`src/rtl/aes_pkg.sv`:
```
// Shared AES types plus GF(2^8) helpers that build the forward and inverse S-box
// functions from the field inverse and the affine transform.
package aes_pkg;
    localparam int unsigned AES_BLOCK_W = 128;
    localparam int unsigned AES_BYTES   = 16;

    typedef logic [7:0] aes_byte_t;

    typedef enum logic [1:0] {IDLE, BUSY, DONE} sb_state_e;

    function automatic aes_byte_t gf_mul(input aes_byte_t a, input aes_byte_t b);
        aes_byte_t p;
        aes_byte_t s;
        p = 8'h00;
        s = a;
        for (int i = 0; i < 8; i++) begin
            if (b[i]) p = p ^ s;
            s = {s[6:0], 1'b0} ^ (s[7] ? 8'h1b : 8'h00);
        end
        return p;
    endfunction

    // a^254 is the multiplicative inverse and conveniently maps 0 to 0
    function automatic aes_byte_t gf_inv(input aes_byte_t a);
        aes_byte_t sq;
        aes_byte_t r;
        sq = a;
        r  = 8'h01;
        for (int i = 1; i < 8; i++) begin
            sq = gf_mul(sq, sq);
            r  = gf_mul(r, sq);
        end
        return r;
    endfunction

    function automatic aes_byte_t sbox_fwd(input aes_byte_t a);
        aes_byte_t b;
        b = gf_inv(a);
        return b ^ {b[6:0], b[7]} ^ {b[5:0], b[7:6]} ^ {b[4:0], b[7:5]} ^ {b[3:0], b[7:4]}
               ^ 8'h63;
    endfunction

    function automatic aes_byte_t sbox_inv(input aes_byte_t s);
        aes_byte_t b;
        b = {s[6:0], s[7]} ^ {s[4:0], s[7:5]} ^ {s[1:0], s[7:2]} ^ 8'h05;
        return gf_inv(b);
    endfunction
endpackage

```
`src/rtl/inv_sbox.sv`:
```
// Inverse AES S-box lane, same port shape as sbox; only present with AES_INV_SBOX_EN.
`ifdef AES_INV_SBOX_EN
module inv_sbox
    import aes_pkg::*;
(
    input  logic [3:0] x,
    input  logic [3:0] y,
    output aes_byte_t  sbout
);
    assign sbout = sbox_inv({y, x});
endmodule
`endif

```
`src/rtl/sbox.sv`:
```
// Forward AES S-box lane; x is the low nibble and y the high nibble of the input byte.
module sbox
    import aes_pkg::*;
(
    input  logic [3:0] x,
    input  logic [3:0] y,
    output aes_byte_t  sbout
);
    assign sbout = sbox_fwd({y, x});
endmodule

```
`src/rtl/sub_bytes_iter.sv`:
```
// Iterative handshaked SubBytes: LANES bytes per clock over one held 128-bit state.
// Define AES_INV_SBOX_EN to add inv_i and per-lane inverse S-boxes.
module sub_bytes_iter
    import aes_pkg::*;
#(
    parameter int unsigned LANES = 4
) (
    input  logic                   clk_i,
    input  logic                   rst_n_i,
    input  logic                   valid_i,
    output logic                   ready_o,
    input  logic [AES_BLOCK_W-1:0] data_i,
`ifdef AES_INV_SBOX_EN
    input  logic                   inv_i,
`endif
    output logic                   valid_o,
    input  logic                   ready_i,
    output logic [AES_BLOCK_W-1:0] data_o
);
    localparam int unsigned BEATS = AES_BYTES / LANES;
    localparam int unsigned CNT_W = (BEATS > 1) ? $clog2(BEATS) : 1;
    localparam logic [CNT_W-1:0] LAST_BEAT = CNT_W'(BEATS - 1);

    if (LANES != 1 && LANES != 2 && LANES != 4 && LANES != 8 && LANES != 16) begin : g_bad_lanes
        $error("sub_bytes_iter: LANES must be 1, 2, 4, 8 or 16");
    end

    sb_state_e                   state_q, state_d;
    logic [CNT_W-1:0]            cnt_q, cnt_d;
    aes_byte_t [AES_BYTES-1:0]   data_q, data_d;
    logic [3:0]                  lane_idx [LANES];
    aes_byte_t                   lane_in  [LANES];
    aes_byte_t                   lane_out [LANES];
`ifdef AES_INV_SBOX_EN
    logic                        inv_q, inv_d;
`endif

    // Byte-select mux: beat b feeds bytes b*LANES .. b*LANES+LANES-1 to the lanes
    always_comb begin
        for (int l = 0; l < LANES; l++) begin
            lane_idx[l] = 4'(32'(cnt_q) * LANES + 32'(l));
            lane_in[l]  = data_q[lane_idx[l]];
        end
    end

    for (genvar l = 0; l < LANES; l++) begin : g_lane
        aes_byte_t fwd_out;
        sbox u_sbox (
            .x     (lane_in[l][3:0]),
            .y     (lane_in[l][7:4]),
            .sbout (fwd_out)
        );
`ifdef AES_INV_SBOX_EN
        aes_byte_t inv_out;
        inv_sbox u_inv_sbox (
            .x     (lane_in[l][3:0]),
            .y     (lane_in[l][7:4]),
            .sbout (inv_out)
        );
        assign lane_out[l] = inv_q ? inv_out : fwd_out;
`else
        assign lane_out[l] = fwd_out;
`endif
    end

    always_ff @(posedge clk_i or negedge rst_n_i) begin
        if (!rst_n_i) begin
            state_q <= IDLE;
            cnt_q   <= '0;
            data_q  <= '0;
`ifdef AES_INV_SBOX_EN
            inv_q   <= 1'b0;
`endif
        end else begin
            state_q <= state_d;
            cnt_q   <= cnt_d;
            data_q  <= data_d;
`ifdef AES_INV_SBOX_EN
            inv_q   <= inv_d;
`endif
        end
    end

    always_comb begin
        state_d = state_q;
        cnt_d   = cnt_q;
        data_d  = data_q;
`ifdef AES_INV_SBOX_EN
        inv_d   = inv_q;
`endif
        unique case (state_q)
            IDLE: begin
                if (valid_i) begin
                    state_d = BUSY;
                    cnt_d   = '0;
                    data_d  = data_i;
`ifdef AES_INV_SBOX_EN
                    inv_d   = inv_i;
`endif
                end
            end
            BUSY: begin
                for (int l = 0; l < LANES; l++) begin
                    data_d[lane_idx[l]] = lane_out[l];
                end
                if (cnt_q == LAST_BEAT) state_d = DONE;
                else                    cnt_d   = cnt_q + 1'b1;
            end
            DONE: begin
                if (ready_i) state_d = IDLE;
            end
            default: state_d = IDLE;
        endcase
    end

    always_comb begin
        ready_o = (state_q == IDLE);
        valid_o = (state_q == DONE);
        data_o  = data_q;
    end
endmodule

```
`config.mk`:
```
export PLATFORM = asap7
export DESIGN_NAME = sub_bytes_iter
export DESIGN_NICKNAME = d
export VERILOG_FILES = /design/src/rtl/aes_pkg.sv /design/src/rtl/inv_sbox.sv /design/src/rtl/sbox.sv /design/src/rtl/sub_bytes_iter.sv
export SDC_FILE = /design/constraint.sdc
export NUM_CORES = 2
export LEC_CHECK = 0
export BUFFER_PORTS_ARGS = -buffer_cell BUFx3_ASAP7_75t_R
export CORE_ASPECT_RATIO = 0.75
export CORE_MARGIN = 1
export CORE_UTILIZATION = 50
export CORNER = BC
export CTS_BUF_LIST = BUFx4_ASAP7_75t_R BUFx8_ASAP7_75t_R BUFx16f_ASAP7_75t_R
export DETAILED_ROUTE_END_ITERATION = 16
export PLACE_DENSITY = 0.69
export SKIP_LAST_GASP = 1
export SYNTH_ARGS = -nofsm -noshare
export SYNTH_HDL_FRONTEND = slang
export SYNTH_HIERARCHICAL = 1
export SYNTH_MINIMUM_KEEP_SIZE = 0
export SYNTH_SLANG_ARGS = --single-unit
```
`constraint.sdc`:
```
# times in ps, capacitances in fF
create_clock -name clk_i -period 1540 [get_ports clk_i]
set_input_delay 0 -clock clk_i [delete_from_list [all_inputs] [get_ports clk_i]]
set_output_delay 0 -clock clk_i [all_outputs]
set_load 2 [all_outputs]
```
# [Yosys cells after proc, flatten, opt, wreduce, memory -nomap -nowiden]
# Cells that the tools add are included.
[op_classes] muxes=841 reduce_logical=9 magnitude_cmp=8 bitwise=776 eq_ne=7 n_addsub=4
[op_table] cell="8-bit bitwise XOR" n=744
[op_table] cell="8-bit two-way mux" n=428
[op_table] cell="5-bit two-way mux" n=368
[op_table] cell="128-bit bitwise mux" n=4
[op_table] cell="128-bit case mux with 2 select lines" n=1
[op_table] cell="128-bit two-way mux" n=1
[op_table] cell="8-bit binary-select mux with 4-bit select" n=3
[op_table] cell="8-bit demux with 4-bit select" n=3
[op_table] cell="7-bit two-way mux" n=4
[op_table] cell="1-bit NOT (first input constant)" n=28
[op_table] cell="6-bit two-way mux" n=4
[op_table] cell="4-bit by 5-bit < comparator with 1-bit output (second input constant)" n=4
[op_table] cell="2-bit two-way mux" n=9
[op_table] cell="8-bit binary-select mux with 2-bit select" n=1
[op_table] cell="8-bit demux with 2-bit select" n=1
[op_table] cell="4-bit by 1-bit >= comparator with 1-bit output (second input constant)" n=4
[op_table] cell="4-bit two-way mux" n=4
[op_table] cell="4-bit NOT" n=4
[op_table] cell="3-bit two-way mux" n=4
[op_table] cell="4-bit by 2-bit adder with 4-bit output (second input constant)" n=2
[op_table] cell="2-bit != test (second input constant)" n=3
[op_table] cell="2-bit case mux with 3 select lines" n=1
[op_table] cell="3-bit AND reduction" n=2
[op_table] cell="4-bit by 1-bit adder with 4-bit output (second input constant)" n=1
[op_table] cell="other kinds (10)" n=17
[word_totals] reg_bits=132

# [Depth between registers and ports, before layout]
[depth] ltp_word=139 mapped_depth=61 mapped_depth_nobuf=50

# [By module]
# Netlist, hierarchy kept.
[by_module_without_submodules] mod="sbox" n_inst=4 area_per_inst_um2=216.309 cells_per_inst=1747
[by_module_without_submodules] mod="sub_bytes_iter" n_inst=1 area_per_inst_um2=106.463 cells_per_inst=769

# [Worst setup path after synthesis]
# OpenSTA, ideal clock, no wires.
[synth_timing] path_kind="reg2reg" start="register cnt_q[0]" end="register data_q, in the netlist data_o[90]" path_buffers=7 path_stages_with_launch=58 arrival_time_ps=1390.6 setup_slack_ps=144.0 cell_sequence="DFFASRHQNx1 -> BUFx2 -> BUFx2 -> BUFx2 -> NOR2x1 -> AO21x1 -> AO21x1 -> BUFx6f -> AND2x2 -> OR3x1 -> AO32x1 -> XNOR2x1 -> AND4x1 -> OR3x1 -> AND2x4 -> XNOR2x1 -> XNOR2x2 -> XNOR2x2 -> (+22 left out) -> XNOR2x1 -> XOR2x2 -> AO211x2 -> AND4x1 -> AOI211x1 -> OR3x1 -> BUFx4f -> AND3x2 -> OR3x2 -> AND2x2 -> NAND2x1 -> XNOR2x2 -> XNOR2x1 -> XNOR2x2 -> XOR2x2 -> XNOR2x2 -> AO32x1 -> AO21x1"
[synth_lines] element="from (decl)" line_no="sub_bytes_iter.sv:29" text="logic [CNT_W-1:0] cnt_q, cnt_d;"
[synth_lines] element="from (signal assigned)" line_no="sub_bytes_iter.sv:76" text="cnt_q <= cnt_d;"
[synth_lines] element="to (signal assigned)" line_no="sub_bytes_iter.sv:77" text="data_q <= data_d;"
[synth_lines] element="to (decl)" line_no="sub_bytes_iter.sv:30" text="aes_byte_t [AES_BYTES-1:0] data_q, data_d;"

==> results.py <==
metrics = {
    "worst_setup_path": {
        "crit-reg2reg-capture": "data_o[92]",
        "reg2reg_slack_ps": 15,
        "max_stage_delay_ps": 45,
        "cpLargestDelayFamily": "compound AO/OA/AOI/OAI gates",
        "regToRegStartpoint": "cnt_q[0]",
        "path_max_fanout": 28,
        "critPathMostFrequentCell": "XNOR2x1",
        "worstPathRequired_ps": 1584,
        "crit_type": "flop to flop",
        "cp_slowest_cell": "DFFASRHQNx1",
        "arrival_ps": 1569,
        "critPathLaunchType": "flop",
        "r2r_cells": 54,
        "crit_path_end_kind": "flop",
        "path_buf_inv": 5,
    },
    "min_path": {
        "whs_endpoint": "data_o[98]",
        "hold_path.class": "input pin to flop",
        "hold_path_depth": 5,
        "min_from": "data_i[98]",
    },
    "global_route": {
        "grt-ovfl-total": 0,
        "grt_pass1_wl_microns": 40180,
        "grt_pass1_vias": 69270,
        "grtUsageTotal": 0.1484,
        "grt_start_max_net_pins": 68,
    },
    "synth": {
        "syn-instance-count": 7757,
        "synth_most_common_cell": "XNOR2x2",
        "synthFlopType": "DFFASRHQNx1",
        "synth_commonest_cells": "XNOR2x2 (1,760), AND2x2 (704), AO21x1 (526)",
        "synth_comb_area_leader": "XOR/XNOR gates",
        "synth_top_area_frac": 0.2905,
        "synth_warnings": 36,
        "syn_avg_cell_area_sq_um": 0.1253,
        "ys_ff_latch": 132,
        "synth_compound_area_frac": 0.2782,
        "synthXorXnorAreaFrac": 0.3608,
        "synth_fa_ha_area_frac": 0.002161,
        "synth_area_sq_um": 971.7,
        "synth-seq-area-share": 0.05150,
        "synthTopCellsByArea": "XNOR2x2 (29%), AND2x2 (6.3%), DFFASRHQNx1 (5.1%)",
        "synthDistinctLibCells": 53,
        "synth.largest_area_cell": "XNOR2x2",
        "synthSimpleGateAreaFrac": 0.2588,
        "ys_async_sr_fraction": 1.000,
    },
    "route": {
        "dr.pass1.iters": 5,
        "drc": 0,
        "postRouteAntennaNets": 0,
        "drt_wl_total_microns": 27640,
        "wl_m3_microns": 12990,
        "wl_per_cell_microns": 3.074,
        "drt-m2-wl_microns": 9939,
        "drt-initial-drc-count": 1936,
        "viasPerCell": 8.965,
        "wl_m4_microns": 3672,
        "num_vias": 80610,
    },
    "floorplan": {
        "fp-row-count": 141,
        "die_w_microns": 52.90,
        "dieArea_sq_um": 2125,
        "core-area_sq_um": 1937,
        "io_pins": 262,
        "die_h_microns": 40.18,
        "initial_core_util": 0.5018,
    },
    "sta": {
        "slew_headroom": 0.2125,
        "fmax_mhz": 655.8,
        "grt_setup_unrepaired": "true",
        "fin_ws_ps": 15.09,
        "skew_ps": 9.726,
        "setup_viol": 0,
        "worst_pin_slew_ps": 252.0,
        "hold_viol": 0,
        "period_share": 0.9902,
        "maxSlewViolCount": 0,
        "period_needed_ps": 1525,
    },
    "cts": {
        "cts_tree": "done",
        "cts_max_level": 4,
        "clock_latency_ps": 55,
        "cts.sinks": 132,
        "clockBufferDepth": 2,
        "clk_pin_slew_ps": 11,
        "clock-root-buffer": "BUFx16f",
        "numCtsBuffers": 17,
    },
    "final_layout": {
        "drive_gt1_frac": 0.5686,
        "finalNonFillerCells": 8991,
        "area_growth_pct": 7.499,
        "antennaDiodeCount": 0,
        "nets": 8685,
    },
    "placed_design": {
        "hpwl_microns": 21200,
        "place_worst_setup_slack_ps": 8.494,
        "post-place-cells": 8326,
        "gp_congestion": 0.6400,
        "io_buffers": 261,
    },
    "status": {
        "status": "completed",
    },
    "job": {
        "cap_violations": 0,
    },
}
[metrics by stage]
| step | cell area [sq um] | hold WS (ps) | utilization | setup TNS [ps] |
|---|---|---|---|---|
| after floorplan | 977.4 | -16.90 | - | 0 |
| after global placement | 987.6 | 17.72 | 0.5100 | 0 |
| after detailed placement | 987.8 | 17.78 | 0.5101 | 0 |
| after CTS | 1035 | 0.06149 | 0.5347 | 0 |
| after global routing | 1045 | 3.936 | 0.5394 | -4.598 |
| final | 1045 | 8.134 | 0.5394 | 0 |
[worst max path at each step]
stage	depth (start not counted)	start	slack, ps	endpoint
floorplan	57	cnt_q[0]	144	data_o[90]
global placement	53	cnt_q[0]	17	data_o[59]
detailed placement	53	cnt_q[0]	8	data_o[59]
CTS	52	cnt_q[0]	0.01	data_o[42]
global route	54	cnt_q[0]	-2	data_o[79]
finish	54	cnt_q[0]	15	data_o[92]
[flip-flops by register name (all words and copies together), names as in the netlist]
name     flops
cnt_q        2
data_o     128
state_q      2
[routing by layer]
layer  global-route usage  vias up  share of wire
M4                0.03622      737           0.13
M6              0.0009507       10        0.00094
M7              0.0007272        -        0.00069
M5                0.03337       27          0.036
M1                      -    28710              -
M3                 0.2924     6695           0.47
M2                 0.3598    44420           0.36
[cell type report]
| cell class | instances | area (sq um) |
|---|---|---|
| repair buffers | 993 | 80.61 |
| fillers | 9694 | 892.0 |
| tie cells | 132 | 5.774 |
| inverters | 281 | 12.55 |
| clock buffers | 19 | 5.730 |
| well taps | 425 | 12.39 |
| multi-input cells | 6996 | 875.9 |
| clock inverters | 13 | 1.604 |
| flip-flops and latches | 132 | 50.04 |
[cell families after synthesis]
group                    Yosys count
AO/OA/AOI/OAI                   2157
AND/OR/NAND/NOR                 2654
XOR/XNOR                        2168
other                              1
adder cells (fa/ha/maj)           16
flip-flops                       132
buffers and inverters            629
[timing repair]
item / CTS / global route
endpoints found under the setup margin: 0 / 128
resized for setup: 0 / 57
hold endpoints to repair: 192 / 0
setup buffers: 0 / 79
hold buffers: 553 / 0
[cells in the final DEF, fill, tap and decap left out, drive strengths merged, types with 292 or more instances in the layout]
cell type	n
XNOR2	1952
BUF	1012
AND2	720
AO21	546
AND3	479
NAND2	424
OA211	357
OR3	313
OA21	293
INV	292
[tightest hold or removal path: cells and delay by family]
kind / cells / cell delay, ps
AOI/OAI and AO/OA: 1 / 17
buffers and inverters: 4 / 51
Power is left out: the tool's default activity adds up to more than one toggle a clock period on the data nets, which glitch-free logic cannot reach.
